[config.mk]
export PLATFORM = ihp-sg13g2
export DESIGN_NAME = ntt_host_sequencer
export DESIGN_NICKNAME = d
export VERILOG_FILES = /design/src/rtl/ntt_host_sequencer_pkg.sv /design/src/rtl/ntt_seq_counter.sv /design/src/rtl/ntt_host_sequencer.sv
export SDC_FILE = /design/constraint.sdc
export NUM_CORES = 1
export LEC_CHECK = 0
export ABC_AREA = 1
export BUFFER_PORTS_ARGS = -buffer_cell sg13g2_buf_2
export CAP_MARGIN = 20
export CORE_ASPECT_RATIO = 1.1
export CORE_MARGIN = 25
export CORE_UTILIZATION = 49
export CTS_BUF_LIST = sg13g2_buf_8
export CTS_CLUSTER_DIAMETER = 60
export DETAILED_ROUTE_END_ITERATION = 16
export PLACE_DENSITY = 0.79
export SYNTH_ARGS = -nofsm -noshare
export SYNTH_HDL_FRONTEND = slang
export SYNTH_SLANG_ARGS = --single-unit
[constraint.sdc]
create_clock -name clk -period 1.92 [get_ports clk]
set_clock_uncertainty 0.2 [all_clocks]
set_input_delay 0.288 -clock clk [delete_from_list [all_inputs] [get_ports clk]]
set_output_delay 0.288 -clock clk [all_outputs]
set_load 0.02 [all_outputs]
[src/rtl/ntt_host_sequencer_pkg.sv]
// Shared definitions for the NTT1024 host sequencer: core opcodes and default sizing.
package ntt_host_sequencer_pkg;

   typedef enum logic [4:0] {
      OP_NOP        = 5'b00000,
      OP_LOAD_PARAM = 5'b00001,
      OP_LOAD_W     = 5'b00010,
      OP_LOAD_DATA  = 5'b00011,
      OP_NTT        = 5'b00100,
      OP_INTT       = 5'b00111,
      OP_READ_INTT  = 5'b01000,
      OP_PWMUL      = 5'b01010,
      OP_READ       = 5'b01011
   } opcode_e;

   localparam int SEQ_DW       = 32;
   localparam int SEQ_OPW      = 5;
   localparam int SEQ_LENW     = 13;
   localparam int SEQ_WAIT_MAX = 65535;
   localparam int WD_W         = 16;

endpackage

[src/rtl/ntt_seq_counter.sv]
// Loadable down-counter with a zero flag; decrements saturate at zero.
module ntt_seq_counter #(
   parameter int W = 13
) (
   input  logic         clk_i,
   input  logic         rst_i,
   input  logic         load_i,
   input  logic [W-1:0] load_val_i,
   input  logic         dec_i,
   output logic [W-1:0] count_o,
   output logic         zero_o
);

   logic [W-1:0] count_q, count_d;

   always_comb begin
      count_d = count_q;
      if (load_i) begin
         count_d = load_val_i;
      end else if (dec_i && (count_q != '0)) begin
         count_d = count_q - 1'b1;
      end
   end

   always_ff @(posedge clk_i or posedge rst_i) begin
      if (rst_i) begin
         count_q <= '0;
      end else begin
         count_q <= count_d;
      end
   end

   assign count_o = count_q;
   assign zero_o  = (count_q == '0);

endmodule

[src/rtl/ntt_host_sequencer.sv]
// Host-port sequencer for the NTT1024 core: turns queued commands into the
// opcode pulse / burst / idle gap / done-wait cycle pattern the core consumes.
module ntt_host_sequencer
   import ntt_host_sequencer_pkg::*;
#(
   parameter int DW       = SEQ_DW,
   parameter int OPW      = SEQ_OPW,
   parameter int LENW     = SEQ_LENW,
   parameter int WAIT_MAX = SEQ_WAIT_MAX
) (
   input  logic            clk,
   input  logic            reset,
   input  logic            cmd_valid,
   output logic            cmd_ready,
   input  logic [OPW-1:0]  cmd_op,
   input  logic [LENW-1:0] cmd_len,
   input  logic            cmd_strobe,
   input  logic            cmd_wait,
   input  logic            s_valid,
   output logic            s_ready,
   input  logic [DW-1:0]   s_data,
   output logic [OPW-1:0]  OP_CODE,
   output logic            din_valid,
   output logic [DW-1:0]   din0,
   input  logic            done,
   output logic            busy,
   output logic            timeout
);

   typedef enum logic [2:0] {
      S_IDLE,
      S_OP,
      S_STREAM,
      S_GAP,
      S_WAIT
   } state_e;

   state_e           state_q, state_d;
   logic             strobe_q, strobe_d;
   logic             wait_q, wait_d;
   logic             done_seen_q, done_seen_d;
   logic             timeout_q, timeout_d;
   logic             cmd_ready_q, cmd_ready_d;
   logic             s_ready_q, s_ready_d;
   logic             din_valid_q, din_valid_d;
   logic [OPW-1:0]   op_code_q, op_code_d;
   logic [DW-1:0]    din0_q, din0_d;

   logic             accept;
   logic             in_burst;
   logic             feed;
   logic [LENW-1:0]  burst_cnt;
   logic [LENW-1:0]  burst_next;
   logic             burst_zero;
   logic             wd_load;
   logic             wd_dec;
   logic [WD_W-1:0]  wd_cnt;
   logic             wd_zero;
   logic             unused_wd_bits;

   // The output registers run one cycle behind the load decision: a word
   // taken during OP/STREAM appears on din0 in the following cycle.
   assign accept   = (state_q == S_IDLE) && cmd_ready_q && cmd_valid;
   assign in_burst = (state_q == S_OP) || (state_q == S_STREAM);
   assign feed     = in_burst && !burst_zero && (strobe_q || (s_valid && s_ready_q));

   always_comb begin
      burst_next = burst_cnt;
      if (accept) begin
         burst_next = cmd_len;
      end else if (feed) begin
         burst_next = burst_cnt - 1'b1;
      end
   end

   assign wd_load = (state_q == S_GAP) && wait_q;
   assign wd_dec  = (state_q == S_WAIT);

   ntt_seq_counter #(.W(LENW)) u_burst_cnt (
      .clk_i      (clk),
      .rst_i      (reset),
      .load_i     (accept),
      .load_val_i (cmd_len),
      .dec_i      (feed),
      .count_o    (burst_cnt),
      .zero_o     (burst_zero)
   );

   ntt_seq_counter #(.W(WD_W)) u_watchdog (
      .clk_i      (clk),
      .rst_i      (reset),
      .load_i     (wd_load),
      .load_val_i (WD_W'(WAIT_MAX - 1)),
      .dec_i      (wd_dec),
      .count_o    (wd_cnt),
      .zero_o     (wd_zero)
   );

   assign unused_wd_bits = ^wd_cnt;

   always_comb begin
      state_d     = state_q;
      strobe_d    = strobe_q;
      wait_d      = wait_q;
      done_seen_d = done_seen_q;
      timeout_d   = timeout_q;
      op_code_d   = OPW'(OP_NOP);
      din_valid_d = 1'b0;
      din0_d      = '0;

      if ((state_q != S_IDLE) && done) begin
         done_seen_d = 1'b1;
      end

      case (state_q)
         S_IDLE: begin
            if (accept) begin
               state_d     = S_OP;
               strobe_d    = cmd_strobe;
               wait_d      = cmd_wait;
               done_seen_d = 1'b0;
               timeout_d   = 1'b0;
               op_code_d   = cmd_op;
               din_valid_d = cmd_strobe;
            end
         end
         S_OP:     state_d = burst_zero ? S_GAP : S_STREAM;
         S_STREAM: if (burst_zero) state_d = S_GAP;
         S_GAP:    state_d = wait_q ? S_WAIT : S_IDLE;
         S_WAIT: begin
            if (done_seen_q || done) begin
               state_d = S_IDLE;
            end else if (wd_zero) begin
               timeout_d = 1'b1;
               state_d   = S_IDLE;
            end
         end
         default:  state_d = S_IDLE;
      endcase

      if (feed) begin
         din_valid_d = 1'b1;
         din0_d      = strobe_q ? '0 : s_data;
      end

      cmd_ready_d = (state_d == S_IDLE);
      s_ready_d   = ((state_d == S_OP) || (state_d == S_STREAM)) && !strobe_d &&
                    (burst_next != '0);
   end

   always_ff @(posedge clk or posedge reset) begin
      if (reset) begin
         state_q     <= S_IDLE;
         strobe_q    <= 1'b0;
         wait_q      <= 1'b0;
         done_seen_q <= 1'b0;
         timeout_q   <= 1'b0;
         cmd_ready_q <= 1'b0;
         s_ready_q   <= 1'b0;
         din_valid_q <= 1'b0;
         op_code_q   <= '0;
         din0_q      <= '0;
      end else begin
         state_q     <= state_d;
         strobe_q    <= strobe_d;
         wait_q      <= wait_d;
         done_seen_q <= done_seen_d;
         timeout_q   <= timeout_d;
         cmd_ready_q <= cmd_ready_d;
         s_ready_q   <= s_ready_d;
         din_valid_q <= din_valid_d;
         op_code_q   <= op_code_d;
         din0_q      <= din0_d;
      end
   end

   assign cmd_ready = cmd_ready_q;
   assign s_ready   = s_ready_q;
   assign OP_CODE   = op_code_q;
   assign din_valid = din_valid_q;
   assign din0      = din0_q;
   assign busy      = (state_q != S_IDLE);
   assign timeout   = timeout_q;

endmodule

==> results of run 1 <==
timing repair:
| item | 4_1_cts | 5_1_grt |
|---|---|---|
| gates cloned | 0 | 0 |
| endpoints found under the hold margin | 8 | 3 |
| pin swaps | 1 | 23 |
| setup buffers | 11 | 18 |
| gates resized for setup | 0 | 35 |
| hold buffers | 8 | 3 |
| setup endpoints to repair | 5 | 63 |
Yosys cell counts (4+ instances only):
| master | instances |
|---|---|
| o21ai_1 | 23 |
| nand2_2 | 4 |
| dfrbpq_1 | 76 |
| nand4_1 | 5 |
| inv_1 | 66 |
| nor2_2 | 5 |
| nand2_1 | 54 |
| nand2b_1 | 6 |
| nor2_1 | 20 |
| xnor2_1 | 6 |
| nor3_1 | 43 |
| nand3_1 | 31 |
| a21oi_1 | 19 |
| nor2b_1 | 12 |
| buf_1 | 13 |
how the worst max path moves through the flow:
stage | to | slack, ps | cells past startpoint
6_report | u_watchdog.count_o[1]$_DFFE_PP0P_ | -9 | 12
3_3_place_gp | u_burst_cnt.count_o[4]$_DFFE_PP0P_ | 120 | 14
3_5_place_dp | u_burst_cnt.count_o[4]$_DFFE_PP0P_ | -20 | 14
2_1_floorplan | u_burst_cnt.count_o[4]$_DFFE_PP0P_ | 150 | 15
4_1_cts | u_watchdog.count_o[11]$_DFFE_PP0P_ | 20 | 12
5_1_grt | u_watchdog.count_o[9]$_DFFE_PP0P_ | -130 | 11
flip-flops by register name, summed over array words and instances (netlist names):
signal,count
s_ready,1
state_q,3
wait_q,1
din0,32
strobe_q,1
timeout,1
u_burst_cnt.count_o,13
OP_CODE,5
cmd_ready,1
u_watchdog.count_o,16
done_seen_q,1
din_valid,1
metal layers:
layer | up-vias | part of all wire [%] | track usage (%)
Metal5 | - | 0 | 0
Metal4 | 0 | 4.8 | 0.506
Metal3 | 112 | 35 | 9.30
Metal2 | 1428 | 60 | 19.1
Metal1 | 1705 | - | -
cell families (layout without fill, tap and decap cells):
group	after synthesis	after routing	synth area share [%]
and+or+nand+nor	189	189	25.5
muxes	1	1	0.284
DFF	76	76	58.4
buffers and inverters	83	265	8.08
AOI/OAI and AO/OA	43	43	6.17
xor gates and xnor gates	7	7	1.59
layout by cell type, fill, tap and decap left out, drive strengths merged:
| cell type | n |
|---|---|
| a21o | 1 |
| a21oi | 19 |
| and2 | 2 |
| and3 | 1 |
| buf | 184 |
| dfrbpq | 76 |
| dlygate4sd3 | 11 |
| inv | 70 |
| mux2 | 1 |
| nand2 | 58 |
| nand2b | 6 |
| nand3 | 31 |
| nand3b | 1 |
| nand4 | 5 |
| nor2 | 25 |
| nor2b | 13 |
| nor3 | 43 |
| nor4 | 3 |
| o21ai | 23 |
| or3 | 1 |
| xnor2 | 6 |
| xor2 | 1 |
final cells by class:
type / instances / area, sq um / area share (%)
clock buffer: 17 / 401 / 4.80
clock inverter: 4 / 21.8 / 0.261
timing repair buffer: 178 / 1630 / 19.5
sequential: 76 / 3730 / 44.7
inverter: 66 / 363 / 4.34
multi-input combinational: 240 / 2200 / 26.4
critical path, stage by stage (launching register included):
cell	delay, ps
dfrbpq_2	190
nor2_2	80
nand3_1	130
nor3_2	110
nand3_1	170
nor3_2	160
nand3_1	140
nor3_2	120
nand3_1	170
nand2_2	90
buf_1	90
nand3_1	90
nand2_1	60
through the flow:
| step | power (W) | TNS (ps) | cell area (sq um) | util [%] | setup slack [ps] |
|---|---|---|---|---|---|
| 2_1_floorplan | 0.00401 | 0 | 6380 | - | 154 |
| 3_3_place_gp | 0.00442 | 0 | 7420 | 58.7 | 123 |
| 3_5_place_dp | 0.00448 | -16.7 | 7420 | 58.7 | -16.7 |
| 4_1_cts | 0.00557 | 0 | 8060 | 63.7 | 22.8 |
| 5_1_grt | 0.00601 | -1700 | 8350 | 66.0 | -130 |
| 6_report | 0.00572 | -8.99 | 8350 | 66.0 | -8.99 |
power by group through the flow:
stage | sequential [W] | combinational [W] | clock (W)
floorplan | 0.00316 | 0.000843 | 0
global route | 0.00314 | 0.00173 | 0.00114
detailed placement | 0.00310 | 0.00139 | 0
finish | 0.00310 | 0.00156 | 0.00106
CTS | 0.00308 | 0.00142 | 0.00107
global placement | 0.00308 | 0.00134 | 0
==> flow_summary.toml, run 1 <==
[floorplan]
die-area_sq_um = 26900
core_area_sq_um = 12700
row_count = 31
boundaryPins = 99
initial_core_util_pct = 50.4
dieWidth_microns = 159
die_y_microns = 170
nWellTaps = 0

[setup_path]
rr_startpoint = "u_watchdog.count_o[0]$_DFFE_PP0P_"
path_class = "flop to flop"
worstPathMaxFanout = 4
regToRegSetupSlack_ps = -9
cp.arrival_ps = 1830
critPathCaptureType = "flop"
reg2reg_depth = 12
crit_path_start_kind = "flop"
critical_path.startpoint = "u_watchdog.count_o[0]$_DFFE_PP0P_"
crit_required_ps = 1820
reg2reg_to = "u_watchdog.count_o[1]$_DFFE_PP0P_"

[timing]
slew_violations = 0
hold_viol = 0
max-slew-margin-rel_pct = 87.2
min_period_ps = 1930
fin_crit_sh_pct = 100
worst_hold_slack_ps = 13.6
rsz0062_at_grt = "true"
fmax_mhz = 518
setup_viol_count_final = 1
setup_slack_ps = -8.99
drv_fanout = 1
worstMarginPinSlew_ps = 322

[hold_path]
hold_class = "primary input to flop"
hold_depth = 3
holdPathEnd = "din0[4]$_DFF_PP0_"
hold_start = "s_data[4]"

[drt]
finalWirelength_mm = 14.5
wl_metal4_microns = 692
ant_nets = 0
firstDrtPassIters = 4
drt-initial-drc-count = 120
drt-metal2-wl_mm = 8.73
wl_metal3_mm = 5.06
num_vias = 3245
drcViolationCount = 0
viasPerCell = 5.59
wl_per_cell_microns = 24.9

[cts]
root_buffer = "buf_8"
clock_sinks = 76
numCtsBuffers = 17
cts.clk_slew.worst_paths_ps = 30
htreeDepth = 4
cts_tree = "built"
insertion_delay_ps = 230
clock_path_buffers = 2

[power]
seq_power_share_pct = 54.2
power.density_nw_per_um2 = 685
combinationalPowerShare_pct = 27.3
p_int_w = 0.00419
swShare_pct = 26.8
power.leakage_nw = 326
power_frac_clock_pct = 18.6
irDropWorstVdd_uv = 8450
p_sw_w = 0.00153

[outcome]
status = "finished with violations"
violations = "max-fanout violations, negative setup slack"

[synthesis]
synth_top_area_share_pct = 58.4
synth.area.top_cells = "dfrbpq_1 (58%), nand2_1 (6.1%), nor3_1 (6.1%)"
ys_types = 27
synth_area_leader_cell = "dfrbpq_1"
syn_area_sq_um = 6380
ys.flop_type = "dfrbpq_1"
ys_seq_area_share_pct = 58.4
synth_area_per_cell_sq_um = 16.0
synth_nets = 456
yosysWarnings = 1
ys_ff_latch = 76
syn_inst = 399

[grt]
grt_pass1_wl_mm = 20.9
grt_pass1_vias = 3033
antenna_found_initial = 0
grt_max_degree = 17
grt_overflow = 0
track_usage_pct = 6.90

[job]
cap_violations = 0

[finish]
nets = 636
diodes = 0
syn2layout_area_growth_pct = 31.0
fill_cells = 605
final_cells = 581
drive_above_1_share_pct = 27.5

[placed_design]
hpwl_mm = 10.4
dpl.cell_count = 522
io_buffers = 98
globalplace.congestion = 0.565
(Power assumes the default switching activity.)
==> inputs of run 2 (changes only) <==
--- a/config.mk
+++ b/config.mk
@@ -14,7 +14,7 @@
 export CTS_BUF_LIST = sg13g2_buf_8
 export CTS_CLUSTER_DIAMETER = 60
 export DETAILED_ROUTE_END_ITERATION = 16
-export PLACE_DENSITY = 0.79
+export PLACE_DENSITY = 0.76
 export SYNTH_ARGS = -nofsm -noshare
 export SYNTH_HDL_FRONTEND = slang
 export SYNTH_SLANG_ARGS = --single-unit
==> run 2 against run 1 <==
The flow finishes with violations (max-fanout violations). Sequential power about the same. Sequential cell count unchanged. Critical path depth did not move. Non-clock buffer count shrank 10. Clock power is essentially flat. First-iteration DRC count is 130% higher. Critical endpoint is now u_watchdog.count_o[12]$_DFFE_PP0P_. Sequential share of layout area about the same. Final cell count decreased by 1.7%. Wire length is 7.2% lower. Register-to-register slack improved by 40 ps. Via count is 4.3% lower. Global-route usage fell by 0.55 points.
==> flow_summary.toml, run 2 (synthesized netlist as in run 1, its figures left out) <==
[setup_path]
critical_path.startpoint = "u_watchdog.count_o[0]$_DFFE_PP0P_"
crit_top_cell = "nand3_1"
rr_startpoint = "u_watchdog.count_o[0]$_DFFE_PP0P_"
crit_path_start_kind = "flop"
worstPathMaxFanout = 6
cp_slowest_cell = "dfrbpq_2"
slowest_delay_ps = 190
path_class = "flop to flop"
crit_required_ps = 1820
critPathCaptureType = "flop"
cp_cell_sequence = "nor2_2, nand3_1, nor3_2, nand3_1, nor3_2, nand3_1, nor3_2, nand3_1, nand2_1, buf_2, nand3_1, nand2_1"
cp.arrival_ps = 1790

[grt]
grt_pass1_wl_mm = 19.3
track_usage_pct = 6.35
grt_pass1_vias = 2918
grt_overflow = 0
grt_max_degree = 17
antenna_found_initial = 0

[timing]
worstMarginPinSlew_ps = 322
hold_viol = 0
setup_tns_ps = 0
setup_slack_ps = 31.8
rsz0062_at_grt = "true"
fmax_mhz = 530
setup_viol_count_final = 0
slew_violations = 0
fin_crit_sh_pct = 98.3
drv_fanout = 1
max-slew-margin-rel_pct = 87.1
min_period_ps = 1890

[finish]
drive_above_1_share_pct = 29.2
layout_common_cells = "buf_2 (106), dfrbpq_1 (73), inv_1 (68), buf_1 (52)"
diodes = 0
syn2layout_area_growth_pct = 30.8
register_area_sq_um = 3730
final_common_cell = "buf_2"
design_area_sq_um = 8340
utilization_pct = 65.9
largest_register_ffs = 32
multi_input_area_sq_um = 2240
nets = 626
fill_cells = 639

[drt]
viasPerCell = 5.44
finalWirelength_mm = 13.4
ant_nets = 0
drcViolationCount = 0
num_vias = 3107
wl_per_cell_microns = 23.5
firstDrtPassIters = 4
drt-initial-drc-count = 273

[hold_path]
hold_start = "s_data[11]"
hold_class = "primary input to flop"

[power]
seq_power_share_pct = 52.7
swShare_pct = 26.4
power.density_nw_per_um2 = 701
p_sw_w = 0.00154
combinationalPowerShare_pct = 29.4
power_frac_clock_pct = 17.9
p_int_w = 0.00430
irDropWorstVdd_uv = 14000
fin_total_pwr_w = 0.00584
power.leakage_nw = 323

[cts]
cts.clk_slew.worst_paths_ps = 30
clock_path_buffers = 2
numCtsBuffers = 17
insertion_delay_ps = 220
clock_sinks = 76
htreeDepth = 4
cts_tree = "built"
root_buffer = "buf_8"

[outcome]
status = "finished with violations"
violations = "max-fanout violations"

[floorplan]
boundaryPins = 99
die_y_microns = 170
nWellTaps = 0
initial_core_util_pct = 50.4
dieWidth_microns = 159
core_area_sq_um = 12700
row_count = 31
die-area_sq_um = 26900

[job]
cap_violations = 0

[placed_design]
hpwl_mm = 10.4
io_buffers = 98
dpl_cell_area_sq_um = 7440
globalplace.congestion = 0.552
place_ws_ps = -7.52
## run 2: cell types whose count changed in the layout (fill, tap and decap cells not counted), sizes merged
cell / previous run / this run
buf: 184 / 180
dlygate4sd3: 11 / 5
## run 2: path summary, 6_finish.rpt
| check | cells past startpoint | endpoint | slack, ps |
|---|---|---|---|
| worst max-delay path | 12 | u_watchdog.count_o[12]$_DFFE_PP0P_ | 30 |
| worst min-delay path | 3 | din0[11]$_DFF_PP0_ | 10 |
| worst max register to register | 12 | u_watchdog.count_o[12]$_DFFE_PP0P_ | 30 |
| worst min register to register | 2 | timeout$_DFFE_PP0P_ | 100 |
| max in group asynchronous | 4 | u_burst_cnt.count_o[5]$_DFFE_PP0P_ | 880 |
| min in group asynchronous | 2 | din0[25]$_DFF_PP0_ | 90 |
## run 2: critical path: cells and delay by family, from the launching register on
family | cells | cell delay, ps
flops | 1 | 190
buf+inv | 1 | 120
simple gates | 11 | 1270
## run 2: power by group through the flow
stage               logic (W)  clock network (W)  registers, W
CTS                   0.00142            0.00107       0.00307
floorplan            0.000843                  0       0.00316
detailed placement    0.00142                  0       0.00308
global route          0.00189            0.00113       0.00312
finish                0.00172            0.00105       0.00308
global placement      0.00139                  0       0.00307
## run 2: cell type report
type                            instances  share of cell area (%)
Clock buffer                           17                    4.81
Timing Repair Buffer                  168                    19.0
Inverter                               66                    4.35
Clock inverter                          4                   0.261
Multi-Input combinational cell        240                    26.9
Sequential cell                        76                    44.7
## run 2: through the flow
step / hold slack [ps] / cells
after floorplan: 81.4 / 399
after global placement: 89.8 / 523
after detailed placement: 91.2 / 523
after CTS: 1.62 / 544
after global routing: 0.989 / 571
final: 14.7 / 571
## run 2: repair_timing
| item | CTS | global route |
|---|---|---|
| resized for setup | 1 | 41 |
| endpoints found under the hold margin | 0 | 5 |
| hold buffers | 0 | 5 |
| setup buffers | 0 | 22 |
| pin swaps | 1 | 21 |
| setup endpoints to repair | 6 | 46 |
## run 2: metal layers
layer / GRT usage, % / wire length (microns) / up-vias / part of all wire [%]
Metal1: - / - / 1689 / -
Metal5: 0 / 0 / - / 0
Metal2: 18.1 / 8450 / 1377 / 63
Metal4: 0 / 254 / 0 / 1.9
Metal3: 8.53 / 4740 / 41 / 35
==> inputs of run 3 (changes only) <==
--- a/config.mk
+++ b/config.mk
@@ -8,13 +8,15 @@
 export ABC_AREA = 1
 export BUFFER_PORTS_ARGS = -buffer_cell sg13g2_buf_2
 export CAP_MARGIN = 20
+export CELL_PAD_IN_SITES_DETAIL_PLACEMENT = 0
+export CELL_PAD_IN_SITES_GLOBAL_PLACEMENT = 2
 export CORE_ASPECT_RATIO = 1.1
 export CORE_MARGIN = 25
-export CORE_UTILIZATION = 49
+export CORE_UTILIZATION = 31
 export CTS_BUF_LIST = sg13g2_buf_8
 export CTS_CLUSTER_DIAMETER = 60
 export DETAILED_ROUTE_END_ITERATION = 16
-export PLACE_DENSITY = 0.76
+export PLACE_DENSITY = 0.75
 export SYNTH_ARGS = -nofsm -noshare
 export SYNTH_HDL_FRONTEND = slang
 export SYNTH_SLANG_ARGS = --single-unit
==> run 3 against run 2 <==
The flow still finishes with violations (max-fanout violations). Sequential share of layout area down 0.70 points. Utilization fell by 24 points. Hold slack about the same. Critical path type unchanged.
==> flow_summary.toml, run 3 (synthesized netlist as in run 1, its figures left out) <==
[outcome]
status = "finished with violations"
violations = "max-fanout violations"

[finish]
final_common_cell = "buf_2"
nets = 638
diodes = 0
utilization_pct = 42.3
fill_cells = 1282
drive_above_1_share_pct = 25.9
largest_register_ffs = 32
register_area_sq_um = 3730
syn2layout_area_growth_pct = 32.8
multi_input_area_sq_um = 2190
layout_common_cells = "buf_2 (104), dfrbpq_1 (74), inv_1 (69), buf_1 (49), nand2_1 (47)"

[grt]
antenna_found_initial = 0
grt_max_degree = 17
grt_pass1_vias = 3240
track_usage_pct = 5.14
grt_overflow = 0
grt_pass1_wl_mm = 21.4

[hold_path]
hold_class = "primary input to flop"
hold_depth = 3
holdPathEnd = "din0[7]$_DFF_PP0_"
hold_start = "s_data[7]"

[setup_path]
path_class = "flop to flop"
reg2reg_depth = 14
regToRegSetupSlack_ps = 140
crit_path_start_kind = "flop"
critPathCaptureType = "flop"
reg2reg_to = "din0[4]$_DFF_PP0_"
rr_startpoint = "u_burst_cnt.count_o[1]$_DFFE_PP0P_"
cp.arrival_ps = 1680
worstPathMaxFanout = 8
crit_required_ps = 1820
critical_path.startpoint = "u_burst_cnt.count_o[1]$_DFFE_PP0P_"

[cts]
root_buffer = "buf_8"
cts_tree = "built"
insertion_delay_ps = 220
clock_sinks = 76
numCtsBuffers = 17
htreeDepth = 4
cts.clk_slew.worst_paths_ps = 30
clock_path_buffers = 2

[timing]
fin_crit_sh_pct = 92.7
setup_tns_ps = 0
worstMarginPinSlew_ps = 382
setup_viol_count_final = 0
slew_violations = 0
drv_fanout = 1
min_period_ps = 1780
max-slew-margin-rel_pct = 84.8
rsz0062_at_grt = "true"
fmax_mhz = 562
hold_viol = 0

[floorplan]
nWellTaps = 0
boundaryPins = 99
initial_core_util_pct = 31.8
die-area_sq_um = 37400
dieWidth_microns = 187
row_count = 39
core_area_sq_um = 20000
die_y_microns = 200

[drt]
wl_per_cell_microns = 24.4
drt-metal2-wl_mm = 8.35
drcViolationCount = 0
firstDrtPassIters = 4
top_layer = "Metal4"
viasPerCell = 5.25
wl_metal4_microns = 37
finalWirelength_mm = 14.2
drt-initial-drc-count = 128
num_vias = 3060
ant_nets = 0
wl_metal3_mm = 5.82

[power]
seq_power_share_pct = 53.8
p_sw_w = 0.00149
p_int_w = 0.00420
power.leakage_nw = 765
power.density_nw_per_um2 = 672
fin_total_pwr_w = 0.00569
power_frac_clock_pct = 18.6
combinationalPowerShare_pct = 27.6
irDropWorstVdd_uv = 15000
swShare_pct = 26.2

[placed_design]
io_buffers = 98
globalplace.congestion = 0.536
hpwl_mm = 11.3

[job]
cap_violations = 0
## run 3: cell count changes in the layout (fill, tap and decap cells not counted), sizes merged
cell | previous run | this run
dlygate4sd3 | 5 | 21
buf | 180 | 176
## run 3: power groups by stage
| stage | clock network (W) | registers [W] | logic (W) |
|---|---|---|---|
| after floorplan | 0 | 0.00316 | 0.000843 |
| after global placement | 0 | 0.00307 | 0.00152 |
| after detailed placement | 0 | 0.00307 | 0.00153 |
| after CTS | 0.00109 | 0.00306 | 0.00154 |
| after global routing | 0.00115 | 0.00311 | 0.00175 |
| final | 0.00106 | 0.00306 | 0.00157 |
## run 3: worst max-delay path: stages, from the launching register on
cell and delay, ps:
dfrbpq_1 200, nor2_2 90, nand3_1 130, nand3b_1 180, nor2_2 90, nand3_1 120, nor2_2 90, nand2_2 70
nor2_2 70, nor2b_2 50, nand2_2 40, buf_2 100, buf_8 100, buf_1 100, nor3_1 40
## run 3: layer usage
layer / track usage (%) / up-vias
Metal5: 0 / -
Metal4: 0 / 0
Metal3: 7.93 / 8
Metal2: 13.2 / 1346
Metal1: - / 1706
## run 3: worst max-delay path by stage
stage | end | cells after the start
after floorplan | u_burst_cnt.count_o[4]$_DFFE_PP0P_ | 15
after global placement | din0[4]$_DFF_PP0_ | 14
after detailed placement | u_burst_cnt.count_o[3]$_DFFE_PP0P_ | 13
after CTS | u_watchdog.count_o[3]$_DFFE_PP0P_ | 13
after global routing | u_watchdog.count_o[7]$_DFFE_PP0P_ | 12
final | din0[4]$_DFF_PP0_ | 14
## run 3: final cells by class
type,instances,share of cell area (%)
clock inverter,4,0.257
sequential,76,44.0
inverter,66,4.26
clock buffer,17,4.73
timing repair buffer,180,20.8
multi-input combinational,240,25.9
## run 3: repair_timing
action                     4_1_cts  5_1_grt
setup buffers                    0       11
hold buffers                     7       14
hold endpoints to repair         7       14
setup endpoints to repair        0       65
gates resized for setup          0       17
## run 3: per-stage QoR
step / area [sq um] / instances / worst slack [ps] / hold slack [ps]
floorplan: 6380 / 399 / 154 / 81.4
global placement: 7550 / 530 / 111 / 88.4
detailed placement: 7550 / 530 / 59.0 / 96.7
CTS: 8080 / 558 / 22.0 / 0.0571
global route: 8470 / 583 / -7.50 / 0.645
finish: 8470 / 583 / 140 / 14.9
